File: config.mk
export PLATFORM = ihp-sg13g2
export DESIGN_NAME = vga_sync_gen
export DESIGN_NICKNAME = d
export VERILOG_FILES = /design/src/rtl/vga_timing_pkg.sv /design/src/rtl/pixel_tick_div.sv /design/src/rtl/vga_sync_gen.sv
export SDC_FILE = /design/constraint.sdc
export NUM_CORES = 1
export LEC_CHECK = 0
export BUFFER_PORTS_ARGS = -buffer_cell sg13g2_buf_4
export CAP_MARGIN = 20
export CORE_ASPECT_RATIO = 1.25
export CORE_MARGIN = 35
export CORE_UTILIZATION = 61
export DETAILED_ROUTE_END_ITERATION = 8
export GPL_TIMING_DRIVEN = 0
export PLACE_DENSITY_LB_ADDON = 0.08
export SLEW_MARGIN = 20
export SYNTH_ARGS = -nofsm -noshare
export SYNTH_HDL_FRONTEND = slang
export SYNTH_SLANG_ARGS = --single-unit
File: constraint.sdc
create_clock -name clk -period 3.3 [get_ports clk]
set_input_delay 0 -clock clk [delete_from_list [all_inputs] [get_ports clk]]
set_output_delay 0 -clock clk [all_outputs]
set_load 0.01 [all_outputs]
File: src/rtl/vga_timing_pkg.sv
// Shared VGA 640x480@60 timing constants and helpers, imported by the sync
// generator, the sprite blocks and the final colour stage.
package vga_timing_pkg;

  localparam int unsigned COORD_W   = 10;

  localparam int unsigned H_VISIBLE = 640;
  localparam int unsigned H_FRONT   = 16;
  localparam int unsigned H_SYNC    = 96;
  localparam int unsigned H_BACK    = 48;
  localparam int unsigned V_VISIBLE = 480;
  localparam int unsigned V_FRONT   = 10;
  localparam int unsigned V_SYNC    = 2;
  localparam int unsigned V_BACK    = 33;

  localparam int unsigned H_TOTAL = H_VISIBLE + H_FRONT + H_SYNC + H_BACK;
  localparam int unsigned V_TOTAL = V_VISIBLE + V_FRONT + V_SYNC + V_BACK;

  // Inclusive sync windows
  localparam int unsigned H_SYNC_START = H_VISIBLE + H_FRONT;
  localparam int unsigned H_SYNC_END   = H_VISIBLE + H_FRONT + H_SYNC - 1;
  localparam int unsigned V_SYNC_START = V_VISIBLE + V_FRONT;
  localparam int unsigned V_SYNC_END   = V_VISIBLE + V_FRONT + V_SYNC - 1;

  function automatic logic inWindow(input logic [COORD_W-1:0] pos,
                                    input logic [COORD_W-1:0] lo,
                                    input logic [COORD_W-1:0] hi);
    return (pos >= lo) && (pos <= hi);
  endfunction

endpackage

File: src/rtl/pixel_tick_div.sv
// Pixel-rate divider: tick is high in the last system clock of each pixel
// period, i.e. every cycle when CLK_DIV is 1.
module pixel_tick_div #(
  parameter int unsigned CLK_DIV = 2
) (
  input  logic clk,
  input  logic rst,
  output logic tick
);

  localparam logic [3:0] DIV_LAST = 4'(CLK_DIV - 1);

  logic [3:0] divCnt;

  assign tick = (divCnt == DIV_LAST);

  // divider phase counter, restarted by reset
  always_ff @(posedge clk) begin
    if (rst) begin
      divCnt <= 4'd0;
    end else if (tick) begin
      divCnt <= 4'd0;
    end else begin
      divCnt <= divCnt + 4'd1;
    end
  end

endmodule

File: src/rtl/vga_sync_gen.sv
// Free-running VGA timing generator: h/v position counters with every output
// decoded from the next position and registered on the same tick edge.
module vga_sync_gen
  import vga_timing_pkg::*;
#(
  parameter int unsigned CLK_DIV   = 2,
  parameter int unsigned H_VISIBLE = vga_timing_pkg::H_VISIBLE,
  parameter int unsigned H_FRONT   = vga_timing_pkg::H_FRONT,
  parameter int unsigned H_SYNC    = vga_timing_pkg::H_SYNC,
  parameter int unsigned H_BACK    = vga_timing_pkg::H_BACK,
  parameter int unsigned V_VISIBLE = vga_timing_pkg::V_VISIBLE,
  parameter int unsigned V_FRONT   = vga_timing_pkg::V_FRONT,
  parameter int unsigned V_SYNC    = vga_timing_pkg::V_SYNC,
  parameter int unsigned V_BACK    = vga_timing_pkg::V_BACK,
  parameter logic        SYNC_POL  = 1'b0
) (
  input  logic               clk,
  input  logic               rst,
  output logic [COORD_W-1:0] hPos,
  output logic [COORD_W-1:0] vPos,
  output logic               hsync,
  output logic               vsync,
  output logic               active,
  output logic               pixTick,
  output logic               lineStart,
  output logic               frameStart
);

  localparam logic [COORD_W-1:0] H_LAST  = COORD_W'(H_VISIBLE + H_FRONT + H_SYNC + H_BACK - 1);
  localparam logic [COORD_W-1:0] V_LAST  = COORD_W'(V_VISIBLE + V_FRONT + V_SYNC + V_BACK - 1);
  localparam logic [COORD_W-1:0] H_VIS   = COORD_W'(H_VISIBLE);
  localparam logic [COORD_W-1:0] V_VIS   = COORD_W'(V_VISIBLE);
  localparam logic [COORD_W-1:0] HS_LO   = COORD_W'(H_VISIBLE + H_FRONT);
  localparam logic [COORD_W-1:0] HS_HI   = COORD_W'(H_VISIBLE + H_FRONT + H_SYNC - 1);
  localparam logic [COORD_W-1:0] VS_LO   = COORD_W'(V_VISIBLE + V_FRONT);
  localparam logic [COORD_W-1:0] VS_HI   = COORD_W'(V_VISIBLE + V_FRONT + V_SYNC - 1);

  logic               tick;
  logic [COORD_W-1:0] hNext;
  logic [COORD_W-1:0] vNext;

  pixel_tick_div #(.CLK_DIV(CLK_DIV)) uDiv (
    .clk  (clk),
    .rst  (rst),
    .tick (tick)
  );

  // next-position decode, both wraps resolved in one step
  always_comb begin
    hNext = hPos + 10'd1;
    vNext = vPos;
    if (hPos == H_LAST) begin
      hNext = 10'd0;
      if (vPos == V_LAST) begin
        vNext = 10'd0;
      end else begin
        vNext = vPos + 10'd1;
      end
    end else begin
      vNext = vPos;
    end
  end

  // position and output registers, loaded together so they never skew
  always_ff @(posedge clk) begin
    if (rst) begin
      hPos       <= H_LAST;
      vPos       <= V_LAST;
      hsync      <= ~SYNC_POL;
      vsync      <= ~SYNC_POL;
      active     <= 1'b0;
      pixTick    <= 1'b0;
      lineStart  <= 1'b0;
      frameStart <= 1'b0;
    end else if (tick) begin
      hPos       <= hNext;
      vPos       <= vNext;
      hsync      <= inWindow(hNext, HS_LO, HS_HI) ? SYNC_POL : ~SYNC_POL;
      vsync      <= inWindow(vNext, VS_LO, VS_HI) ? SYNC_POL : ~SYNC_POL;
      active     <= (hNext < H_VIS) && (vNext < V_VIS);
      pixTick    <= 1'b1;
      lineStart  <= (hNext == 10'd0);
      frameStart <= (hNext == 10'd0) && (vNext == 10'd0);
    end else begin
      pixTick    <= 1'b0;
      lineStart  <= 1'b0;
      frameStart <= 1'b0;
    end
  end

endmodule
==> summary by stage, run 1 <==
Critical path
The data arrival time of the worst path is 1.83 ns. The critical path is of the reg2reg type. Data on the critical path is required at its endpoint by 3.37 ns. The endpoint class of the critical path is a register. The top fanout value on the critical path is 8. The worst setup path is launched from a register.

Status
The flow ran to the end, and the final reports show no timing, DRC or antenna violations.

Timing
For this run, the top clock speed supported by timing is 567.2 MHz. Dividing the final minimum period by the clock period gives 53.43%. The number of max-slew violations in the final report is 0. Setup violations remaining at the end of the flow were counted as 0. Summed over all failing endpoints, the final setup total negative slack is 0 ns. Setup repair after global routing left no endpoint under its margin. The number of hold-slack violations in the final timing report is 0.

At the pin with the least slew margin, the transition time is 0.2685 ns. The largest clock skew in the final design is 0.005240 ns. Headroom to the max-slew limit came out at 89.29%. The clock period minus worst slack is 1.763 ns. The number of max-fanout violations in the final report is 0.

Clock tree
The total of hold buffers inserted after clock tree synthesis is 1. Clock tree synthesis selected as its root buffer the cell sg13g2_buf_4. TritonCTS built the clock tree.

No sink is reached through more buffers than the 2 on the longest clock path. The clock-pin transition on the worst setup and hold timing paths is 0.04 ns. The number of cells upsized or downsized after cts is 0. The maximum level of the CTS H-tree is 3.

The number of buffers inserted during clock tree synthesis is 9. The number of clock sinks is 30. At the later pin of the worst-skew pair, clock insertion delay measures 0.22 ns. The setup fix buffers added after clock tree synthesis is 0.

Die
The number of tap cells added at floorplan is 0. The area of the die is 0.01994 mm^2. The y dimension of the die is 149.4 um.

The effective utilization at floorplan is 64.20%. The floorplan step defined a core boundary enclosing 0.004790 mm^2. In this run the core area contains 20 standard-cell rows.

The horizontal extent of the die is 133.5 um. The I/O pin count is 28.

Synth
After synthesis, the mean cell area works out to 15.85 um^2. The register area share after synthesis is 47.79%. After synthesis the netlist holds a flip-flop and latch count of 30. In the synthesized netlist the dominant register cell turns out to be sg13g2_dfrbpq_1. By area, the combinational part of the netlist is dominated by simple AND/OR/NAND/NOR gates. For this run, the number of Yosys warnings is 1.

The leading area contributor after synthesis is sg13g2_dfrbpq_1. After Yosys synthesis, and, or, nand and nor cells account for 30.44% of the synthesized area. Summing the areas of all xor and xnor instances in the mapped netlist gives 8.496% of the synthesized area. The post-synthesis mux area share is 0%. Summing the areas of all compound-gate instances in the mapped netlist gives 8.490% of the synthesized area. Of the post-synthesis cell area, the dominant cell type holds 47.79%.

After synthesis, the cell types taking the most area are sg13g2_dfrbpq_1 (48%), sg13g2_nor2_1 (7.1%), sg13g2_xor2_1 (5.2%). By count the netlist is led by sg13g2_dfrbpq_1 (30), sg13g2_nor2_1 (30), sg13g2_nand2_1 (14), sg13g2_nand2b_1 (11), sg13g2_xor2_1 (11). The combined area of all synthesized cells is 0.003075 mm^2. The number of instances in the synthesized netlist is 194. Synthesis instantiated 29 different standard cells from the library.

Global routing
The first-pass GRT wire length is 9727 um. The initial antenna violation count is 0. The via count of the first global-routing pass was 1442.

The maximum number of pins on one net before global-route repair is 9. The global-route track usage on Metal4 is 0.04569%. The total routing usage reported by global routing is 4.473%.

The global-route Metal2 utilization is 12.77%. After global routing, the most crowded layer is Metal2. The total overflow left after global routing is 0. Global routing used 5.877% of the available Metal3 tracks.

Layout
The total area of sequential cells is 0.001470 mm^2. The repair_antennas step left the layout with diodes totalling 0. Fill cells in the final layout number 213. The proportion of layout cells with a drive suffix above 1 is 15.24%.

The area used by multi-input combinational logic is 0.001459 mm^2. The number of nets in the layout is 271. The area of all placed cells without fillers is 0.003879 mm^2. Relative to the synthesized area, the layout overhead comes to 26.14%.

Route
For this block, the routed nets add up to 6420 um of wire. After detailed routing, the number of remaining DRC violations is 0. In this run, the number of DRC markers left after iteration 0 of detailed routing was 161. The first-pass iteration count of the detailed router is 4. The routed layout has 1589 vias.

The count of antenna-violating nets left after detailed routing is 0. Using the TritonRoute via totals, the vias-per-cell ratio works out to 5.907. After detailed routing, the average wire length per cell comes to 23.87 um.

Placed design
Routability-driven placement finished with a final weighted congestion of 0.5084. Port buffering added 26 buffers. Detailed placement ended at an HPWL of 5015 um. The total placed instance area is 0.003721 mm^2.

Power and ir drop
The static power due to leakage is 76.63 nW. The maximum vdd ir drop is 2095 uV. Power spread over the standard cell area amounts to 239.4 mW/mm^2.

Run
The max capacitance violation total is 0.

Hold path
The class of the tightest hold or removal check is reg2reg.
## report_power, final
group | switching (mW) | total [mW] | internal, mW
sequential | 0.0222 | 0.533 | 0.511
combinational | 0.117 | 0.210 | 0.0932
clock | 0.0835 | 0.185 | 0.101
## cells in the final DEF (no fill, tap or decap), drive strengths merged, types with 5 or more instances in the layout
cell type / n
nand4: 5
xnor2: 7
a21oi: 8
nor2: 30
tiehi: 30
a22oi: 5
nor4: 6
nand2: 14
inv: 10
xor2: 11
buf: 52
nor3: 10
or2: 5
o21ai: 9
nand3: 8
dfrbpq: 30
nand2b: 11
## per-layer routing
| layer | routed length [um] | part of all wire, % |
|---|---|---|
| Metal3 | 2543 | 40 |
| Metal2 | 3416 | 53 |
| Metal5 | 0 | 0 |
| Metal4 | 460 | 7.2 |
## worst max-delay path: stages, from the launching register on
cell and delay (ns):
sg13g2_dfrbpq_1 0.24, sg13g2_nand4_1 0.14, sg13g2_buf_4 0.11, sg13g2_buf_1 0.14, sg13g2_or4_1 0.23, sg13g2_buf_4 0.11, sg13g2_nor3_2 0.17, sg13g2_xor2_1 0.14
sg13g2_a21o_1 0.17, sg13g2_nor4_1 0.16
## worst paths after layout
path,start,end,slack (ns),cells after the start
worst max-delay path,hPos[1]$_SDFFE_PP1P_,frameStart$_SDFF_PP0_,1.54,9
worst min-delay path,active$_SDFFE_PP0P_,active$_SDFFE_PP0P_,0.31,2
worst max register to register,hPos[1]$_SDFFE_PP1P_,frameStart$_SDFF_PP0_,1.54,9
worst min register to register,active$_SDFFE_PP0P_,active$_SDFFE_PP0P_,0.31,2
## state kept, by name, summed over array words and instances (netlist names)
signal / cells
active: 1
uDiv.divCnt: 4
vPos: 10
lineStart: 1
frameStart: 1
vsync: 1
hsync: 1
pixTick: 1
hPos: 10
## final cells by class
type | count | share of cell area, %
repair buffers | 35 | 11.65
plain buffers | 9 | 2.479
inverters | 8 | 1.123
multi-input cells | 146 | 37.61
flip-flops and latches | 30 | 37.89
clock buffers | 9 | 3.368
tie cells | 30 | 5.613
clock inverters | 2 | 0.2806
## cells by family after synthesis
group | Yosys count
AOI/OAI and AO/OA | 26
and+or+nand+nor | 102
buffers and inverters | 17
xor gates and xnor gates | 18
other | 1
DFF | 30
## per-stage QoR
step | hold WS, ns | utilization, % | instances | power (mW) | worst slack (ns)
after floorplan | 0.1673 | - | 223 | 0.6694 | 1.906
after global placement | 0.2274 | 76.48 | 249 | 0.7294 | 1.752
after detailed placement | 0.1799 | 77.69 | 257 | 0.7425 | 1.588
after CTS | 0.3057 | 80.98 | 269 | 0.9325 | 1.566
after global routing | 0.3297 | 80.98 | 269 | 0.9684 | 1.467
final | 0.3068 | 80.98 | 269 | 0.9286 | 1.537
No activity file was read; power rests on OpenSTA's default activity.
==> run 2, diff against run 1 <==
Settings changed: ABC_AREA from default to 1, CORE_UTILIZATION 61 to 51.
Clock period 3.3 ns to 1.5 ns, I/O delays scaled along.
==> run 2 against run 1 <==
Effect of this change: design area rose by 1.9%; sequential cell count did not move; critical path depth rose by 3; utilization fell by 7.4 points; area after synthesis fell by 4.2%; hold slack got worse by 0.019 ns; register-to-register slack got worse by 1.5 ns; largest power group unchanged.
==> summary by stage, run 2 <==
Clock tree
The number of buffers on the longest clock path is 2 (unchanged). Clock tree synthesis selected as its root buffer the cell sg13g2_buf_4. The number of clock sinks was 30 (unchanged).

The number of buffers inserted during clock tree synthesis is 9 (unchanged). The TritonCTS clock tree is done. The clock-pin transition on the worst setup and hold timing paths is 0.04 ns (about the same). The maximum level of the CTS H-tree is 3 (unchanged). The clock latency on the worst-skew pair is 0.22 ns (about the same).

Synth
The count of distinct cell types in the synthesized netlist is 23 (-21%). The number of synthesis warnings was 1 (unchanged). The synthesized flop and latch total is 30 (unchanged). By count the netlist is led by sg13g2_nand2_1 (37), sg13g2_inv_1 (31), sg13g2_dfrbpq_1 (30), sg13g2_nor2_1 (28), sg13g2_o21ai_1 (16). By area the synthesized netlist is led by sg13g2_dfrbpq_1 (50%), sg13g2_nand2_1 (9.1%), sg13g2_nor2_1 (6.9%). The leading area contributor after synthesis is sg13g2_dfrbpq_1. The top flip-flop cell by instance count after synthesis is sg13g2_dfrbpq_1. The number of instances in the synthesized netlist is 210 (+8.2%). By instance count, the leading cell after synthesis is sg13g2_nand2_1. The average cell area after synthesis was 14.03 um^2 (-11%).

The register area share after synthesis was 49.88% (+2.1 points). The share of the synthesized area in the top cell type is 49.88% (+2.1 points). The combined area of all synthesized cells is 0.002947 mm^2 (-4.2%).

Hold path
The class of the tightest hold or removal check is reg2reg. The start point of the worst min-delay path is uDiv.divCnt[0]$_SDFF_PP0_.

Global routing
The final global-route overflow total is 0 (unchanged). The initial antenna violation count was 0 (unchanged). The via count of the first global-routing pass is 1483 (+2.8%).

The maximum number of pins on one net before global-route repair is 9 (unchanged). The first-pass GRT wire length is 9396 um (-3.4%). The total routing usage reported by global routing is 3.903% (-0.57 points).

Timing
The portion of the clock cycle consumed by the worst path in the final layout is 96.20% (+43 points). The worst-case headroom to the max-slew limit came to 91.99% (+2.7 points). The final setup TNS is 0 ns (unchanged). The smallest hold slack is 0.2881 ns (-0.01873 ns). The transition at the pin with the smallest max-transition slack is 0.2009 ns (-0.06765 ns). The achievable clock frequency is 693.0 MHz (+22%).

The number of max-slew violations in the final report is 0 (unchanged). The clock period minus worst slack was 1.443 ns (-0.3201 ns). The number of max-fanout violations in the final report is 0 (unchanged). The largest clock skew in the final design is 0.004713 ns (-0.0005270 ns). Setup repair after global routing could not meet its margin everywhere. The number of hold-slack violations in the final timing report is 0 (unchanged). The final worst slack came to 0.05699 ns (-1.480 ns). The total of endpoints with negative setup slack in the final report came to 0 (unchanged).

Die
The number of tap cells added at floorplan came to 0 (unchanged). The total number of placement rows is 21 (+5.0%). The I/O pin count came to 28 (unchanged). The area of the placeable core is 0.005372 mm^2 (+12%). The y dimension of the die was 155.0 um (+3.7%). The area of the die is 0.02138 mm^2 (+7.2%). The horizontal extent of the die is 138.0 um (+3.4%). The effective utilization at floorplan is 54.85% (-9.4 points).

Placed design
The worst setup timing slack at the placement stage is -0.2100 ns (-1.798 ns). The weighted congestion reported at the end of routability-driven placement came to 0.4970 (-2.2%). The total placed instance area is 0.003578 mm^2 (-3.9%).

The total of buffers placed on input and output ports is 27 (+3.8%). The placed cell count is 270 (+5.1%). The HPWL after detailed placement is 4465 um (-11%).

Layout
The non-filler instance count after layout is 304 (+13%). The largest registers in the layout are hPos: 10 flops, vPos: 10 flops, uDiv.divCnt: 4 flops. The number of inserted diodes is 0 (unchanged). The final core utilization is 73.59% (-7.4 points). The number of fill cells in the layout is 273 (+28%). In the layout the commonest cells are sg13g2_buf_4 (36), sg13g2_nand2_1 (34), sg13g2_inv_1 (33), sg13g2_tiehi (30), sg13g2_buf_1 (27). The proportion of layout cells with a drive suffix above 1 was 22.04% (+6.8 points). The synthesis-to-finish area growth is 34.17%. The number of nets in the layout is 306 (+13%).

The area of all placed cells without fillers is 0.003954 mm^2 (+1.9%). The commonest non-fill, non-tap cell in the layout is sg13g2_buf_4.

Power and ir drop
The total chip power was 2.471 mW (+170%). The maximum vdd ir drop came to 8090 uV (+290%). The power density normalized to cell area is 625.1 mW/mm^2 (+160%). The static power due to leakage was 108.3 nW (+41%).

Critical path
The startpoint identified for the worst register-to-register timing path is hPos[0]$_SDFFE_PP1P_. The data arrival time of the worst path is 1.54 ns (-0.29 ns). In this run the worst setup path begins at hPos[0]$_SDFFE_PP1P_.

The worst setup path is captured at a register. The worst setup path is launched from a register. The endpoint required time on the critical path was 1.59 ns (-1.78 ns). The top fanout value on the critical path came to 5 (-3). The critical path start-end classification is reg2reg.

Route
The routed wirelength normalized by instance count was 19.65 um (-18%). The total Metal4 wirelength after detailed routing is 171 um (-63%). The Metal3 wire length is 2482 um (-2.4%). The routed length on Metal2 is 3320 um (-2.8%). The total DRC errors in the routed layout came to 0 (unchanged). The aggregate routed wire length is 5974 um (-6.9%). The via density per instance is 5.066 (-14%).

The number of DRC markers in iteration 0 is 156 (-3.1%). The first-pass iteration count of the detailed router is 4 (unchanged). The count of antenna-violating nets left after detailed routing is 0 (unchanged). The number of vias in the routed layout is 1540 (-3.1%).

Status
The run finished with clean final reports.

Run
The max capacitance violation total was 0 (unchanged).
==> run 2: cell count changes after synthesis, moves of 7 or more <==
cell / delta
sg13g2_inv_1: +23
sg13g2_nand2b_1: -8
sg13g2_o21ai_1: +7
sg13g2_nand2_1: +23
sg13g2_xor2_1: -11
==> run 2: worst max-delay path, cell delays in order, from the launching register on <==
cell and delay, ns:
sg13g2_dfrbpq_2 0.19, sg13g2_nand2_2 0.05, sg13g2_nor2_2 0.08, sg13g2_nand2_2 0.06
sg13g2_nor2_2 0.10, sg13g2_nand4_1 0.11, sg13g2_buf_2 0.12, sg13g2_nor3_2 0.16
sg13g2_nand2b_1 0.13, sg13g2_nor2b_1 0.10, sg13g2_nor2_1 0.08, sg13g2_nand2_2 0.06
sg13g2_nor2_1 0.06
==> run 2: cell type report <==
| class | instances | area (um^2) | share of cell area [%] |
|---|---|---|---|
| Sequential cell | 30 | 1486 | 37.59 |
| Clock buffer | 9 | 130.6 | 3.304 |
| Inverter | 32 | 179.6 | 4.543 |
| Tie cell | 30 | 217.7 | 5.507 |
| Multi-Input combinational cell | 144 | 1306 | 33.04 |
| Buffer | 3 | 21.77 | 0.5507 |
| Clock inverter | 2 | 10.89 | 0.2754 |
| Timing Repair Buffer | 54 | 600.6 | 15.19 |
==> run 2: path summary, 6_finish.rpt <==
check / to / depth (start not counted) / slack [ns]
hold / removal: uDiv.divCnt[0]$_SDFF_PP0_ / 1 / 0.29
setup reg to reg: frameStart$_SDFF_PP0_ / 12 / 0.06
setup / recovery: frameStart$_SDFF_PP0_ / 12 / 0.06
hold reg to reg: uDiv.divCnt[0]$_SDFF_PP0_ / 1 / 0.29
==> run 2: per-layer routing <==
metal   share of wire, %  up-vias  GRT usage, %
Metal3                42       28         5.940
Metal2                56      656         9.900
Metal4               2.9        0        0.2506
Metal5                 0        -             0
Metal1                 -      856             -
==> run 2: power by group <==
part	internal, mW	switching [mW]	total, mW
sequential	1.19	0.0520	1.24
clock	0.223	0.187	0.410
combinational	0.361	0.460	0.822
total	1.77	0.700	2.47
==> run 2: repair_timing <==
action	CTS	global route
pin swaps	6	10
setup buffers	17	6
hold buffers	1	0
endpoints found under the setup margin	7	7
gates resized for setup	12	10
endpoints found under the hold margin	3	0
==> run 2: cells by family (layout without fill, tap and decap cells) <==
group	Yosys count	in the layout	synth area share, %
flops	30	30	49.88
xor+xnor	5	5	2.463
compound gates	31	31	10.15
simple gates	108	108	30.42
buf+inv	35	100	6.836
other cells	1	30	0.2463
==> run 3, diff against run 2 <==
Settings changed: SYNTH_HIERARCHICAL from default to 1.
==> run 3 against run 2 <==
Effect of this change: critical endpoint is now active$_SDFFE_PP0P_; wire length rose by 5.5%; maximum frequency fell by 3.3%; non-clock buffer count fell by 4.
==> summary by stage, run 3 <==
Status
The flow ran to the end, and the final reports show no timing, DRC or antenna violations.

Timing
The number of max-fanout violations in the final report is 0 (unchanged). The largest clock skew in the final design was 0.007116 ns (+0.002403 ns). The achievable clock frequency came to 670.3 MHz (-3.3%). The final worst slack is 0.008138 ns (-0.04885 ns). The worst-case headroom to the max-slew limit came to 91.76% (-0.22 points). The total of endpoints with negative setup slack in the final report is 0 (unchanged). The number of hold-slack violations in the final timing report is 0 (unchanged). The number of max-slew violations in the final report is 0 (unchanged). Setup repair after global routing could not meet its margin everywhere. The clock period minus worst slack is 1.492 ns (+0.04885 ns). The final setup TNS is 0 ns (unchanged). The transition at the pin with the smallest max-transition slack is 0.2065 ns (+0.005636 ns). The portion of the clock cycle consumed by the worst path in the final layout is 99.46% (+3.3 points).

Die
The horizontal extent of the die is 139.6 um (+1.2%). The I/O pin count was 28 (unchanged). The area of the placeable core is 0.005748 mm^2 (+7.0%). The total number of placement rows was 22 (+4.8%).

The effective utilization at floorplan is 53.69% (-1.2 points). The area of the die is 0.02191 mm^2 (+2.5%). The y dimension of the die came to 157.0 um (+1.3%). The number of tap cells added at floorplan came to 0 (unchanged).

Placed design
The total of buffers placed on input and output ports is 27 (unchanged). The worst setup timing slack at the placement stage is 0.02280 ns (+0.2328 ns). The weighted congestion reported at the end of routability-driven placement is 0.4800 (-3.4%). The HPWL after detailed placement is 5023 um (+13%).

Route
The total DRC errors in the routed layout is 0 (unchanged). The aggregate routed wire length is 6303 um (+5.5%). The via density per instance is 5.341 (+5.4%). The routed wirelength normalized by instance count came to 20.67 um (+5.2%). The count of antenna-violating nets left after detailed routing is 0 (unchanged). The number of DRC markers in iteration 0 is 106 (-32%). The number of vias in the routed layout is 1629 (+5.8%).

The first-pass iteration count of the detailed router is 4 (unchanged).

Synth
The count of distinct cell types in the synthesized netlist came to 24 (+4.3%). The most used standard cell by instance count after synthesis is sg13g2_nand2_1. The register area share after synthesis came to 47.62% (-2.3 points). The largest total area in the synthesized netlist belongs to sg13g2_dfrbpq_1. In the post-synthesis netlist, the biggest area contributors are sg13g2_dfrbpq_1 (48%), sg13g2_nand2_1 (7.5%), sg13g2_o21ai_1 (7.1%). The synthesized flop and latch total is 30 (unchanged).

The combined area of all synthesized cells was 0.003086 mm^2 (+4.7%). The number of synthesis warnings is 4 (+3). The share of the synthesized area in the top cell type came to 47.62% (-2.3 points).

In the synthesized netlist, the cells that appear most often are sg13g2_nand2_1 (32), sg13g2_dfrbpq_1 (30), sg13g2_o21ai_1 (24), sg13g2_inv_1 (23), sg13g2_nor2_1 (20). The average cell area after synthesis is 14.09 um^2 (+0.44%). For this run, the leading register cell type out of synthesis is sg13g2_dfrbpq_1. The number of instances in the synthesized netlist was 219 (+4.3%).

Layout
The proportion of layout cells with a drive suffix above 1 is 21.64% (-0.40 points). The library cells used most frequently in the layout, excluding fill and tap cells, are sg13g2_buf_4 (36), sg13g2_nand2_1 (31), sg13g2_tiehi (30). The commonest non-fill, non-tap cell in the layout is sg13g2_buf_4. The number of fill cells in the layout came to 301 (+10%).

In the final layout, the registers with the most flip-flops are hPos: 10 flops, vPos: 10 flops, uDiv/divCnt: 4 flops. The number of inserted diodes is 0 (unchanged). The synthesis-to-finish area growth is 29.39%. The number of nets in the layout is 307 (+0.33%).

Clock tree
The TritonCTS clock tree is done. The clock latency on the worst-skew pair is 0.22 ns (about the same). The number of buffers on the longest clock path is 2 (unchanged). The total of hold buffers inserted after clock tree synthesis came to 0 (-1).

The number of clock sinks is 30 (unchanged). The clock tree root buffer cell is sg13g2_buf_4. The maximum level of the CTS H-tree is 3 (unchanged).

The clock-pin transition on the worst setup and hold timing paths is 0.04 ns (about the same). The number of buffers inserted during clock tree synthesis was 9 (unchanged).

Critical path
The endpoint required time on the critical path was 1.59 ns (about the same). The critical path start-end classification is reg2reg. The maximum single-stage delay on the critical path is 0.21 ns (+0.02 ns). The worst setup path is captured at a register. The most numerous cell type found on the critical path is sg13g2_nand3_1. The signal on the critical path passes through nand2_2 -> nor3_2 -> nand3_1 -> nor3_2 -> nand2_2 -> buf_2 -> buf_1 -> nand3_1 -> nand3_1 -> a21oi_1. The startpoint class of the critical path is a register. The data arrival time of the worst path is 1.58 ns (+0.04 ns). The startpoint of the lowest-slack register-to-register path is hPos[0]$_SDFFE_PP1P_. The top fanout value on the critical path is 4 (-1).

The depth of the worst register-to-register path is 10 (-2). The slowest stage of the critical path belongs to the cell sg13g2_dfrbpq_2. The flop-to-flop setup slack came to 0.008 ns (-0.05 ns).

The worst register-to-register path ends at active$_SDFFE_PP0P_.

Global routing
The via count of the first global-routing pass is 1487 (+0.27%). The maximum number of pins on one net before global-route repair was 9 (unchanged). The initial antenna violation count was 0 (unchanged). The total routing usage reported by global routing is 3.873% (-0.030 points). The first-pass GRT wire length is 9244 um (-1.6%). The final global-route overflow total is 0 (unchanged).

Power and ir drop
The static power due to leakage was 128.3 nW (+18%). The maximum vdd ir drop was 7944 uV (-1.8%). The power density normalized to cell area is 590.2 mW/mm^2 (-5.6%).

Hold path
The worst hold path belongs to the class in2reg. The start point of the worst min-delay path is rst. The instance count along the most critical hold path came to 4 (+3).

The path with the worst hold slack has its endpoint at uDiv/divCnt[2]$_SDFF_PP0_.

Run
The max capacitance violation total is 0 (unchanged).
## run 3: changes by cell type after synthesis, moves of 8 or more
cell / delta
sg13g2_a21oi_1: +12
sg13g2_inv_1: -8
sg13g2_o21ai_1: +8
sg13g2_nor2_1: -8
## run 3: worst max-delay path by stage
stage	start	to	slack (ns)	cells after the start
floorplan	hPos[9]$_SDFFE_PP1P_	frameStart$_SDFF_PP0_	0.26	10
global placement	hPos[9]$_SDFFE_PP1P_	frameStart$_SDFF_PP0_	0.08	10
detailed placement	hPos[1]$_SDFFE_PP1P_	frameStart$_SDFF_PP0_	0.02	9
CTS	hPos[1]$_SDFFE_PP1P_	frameStart$_SDFF_PP0_	0.01	9
global route	hPos[0]$_SDFFE_PP1P_	active$_SDFFE_PP0P_	-0.05	10
finish	hPos[0]$_SDFFE_PP1P_	active$_SDFFE_PP0P_	0.008	10
## run 3: worst max-delay path, delay by kind of cell (launching register included)
family / cells / cell delay, ns
buf+inv: 2 / 0.18
flops: 1 / 0.21
compound gates: 1 / 0.09
simple gates: 7 / 0.90
## run 3: power by group
part	internal [mW]	total, mW	switching (mW)
sequential	1.21	1.29	0.0836
combinational	0.293	0.660	0.367
clock	0.223	0.407	0.185
total	1.72	2.36	0.635
## run 3: cells by family after synthesis
family                    share of synthesized area, %
and+or+nand+nor                                  29.69
AOI/OAI and AO/OA                                13.34
buffers and inverters                            6.526
DFF                                              47.62
xor gates and xnor gates                         2.352
other                                           0.4703
## run 3: metal layers
layer | part of all wire (%) | GRT usage, % | vias to the layer above | routed length (um)
Metal1 | - | - | 882 | -
Metal2 | 55 | 10.47 | 712 | 3486
Metal3 | 41 | 5.601 | 35 | 2561
Metal4 | 4.0 | 0 | 0 | 255
Metal5 | 0 | 0 | - | 0
## run 3: through the flow
step           area (um^2)  hold slack [ns]  util [%]  power (mW)  instances
2_1_floorplan         3290           0.1557         -       1.683        247
3_3_place_gp          3681           0.2272     64.05       1.914        274
3_5_place_dp          3725           0.2300     64.80       1.936        280
4_1_cts               3866          0.02433     67.27       2.348        291
5_1_grt               3993          0.03449     69.48       2.487        305
6_report              3993          0.03095     69.48       2.357        305
## run 3: layout make-up
| cell class | instances | area [um^2] | share of cell area [%] |
|---|---|---|---|
| plain buffers | 6 | 43.55 | 1.090 |
| clock inverters | 2 | 10.89 | 0.2726 |
| multi-input cells | 154 | 1408 | 35.26 |
| repair buffers | 47 | 540.7 | 13.54 |
| tie cells | 30 | 217.7 | 5.452 |
| inverters | 27 | 159.7 | 3.998 |
| flip-flops and latches | 30 | 1482 | 37.12 |
| clock buffers | 9 | 130.6 | 3.271 |
## run 3: timing repair
action,in CTS,in global routing
setup buffers,0,14
gates resized for setup,0,12
endpoints found under the setup margin,0,5
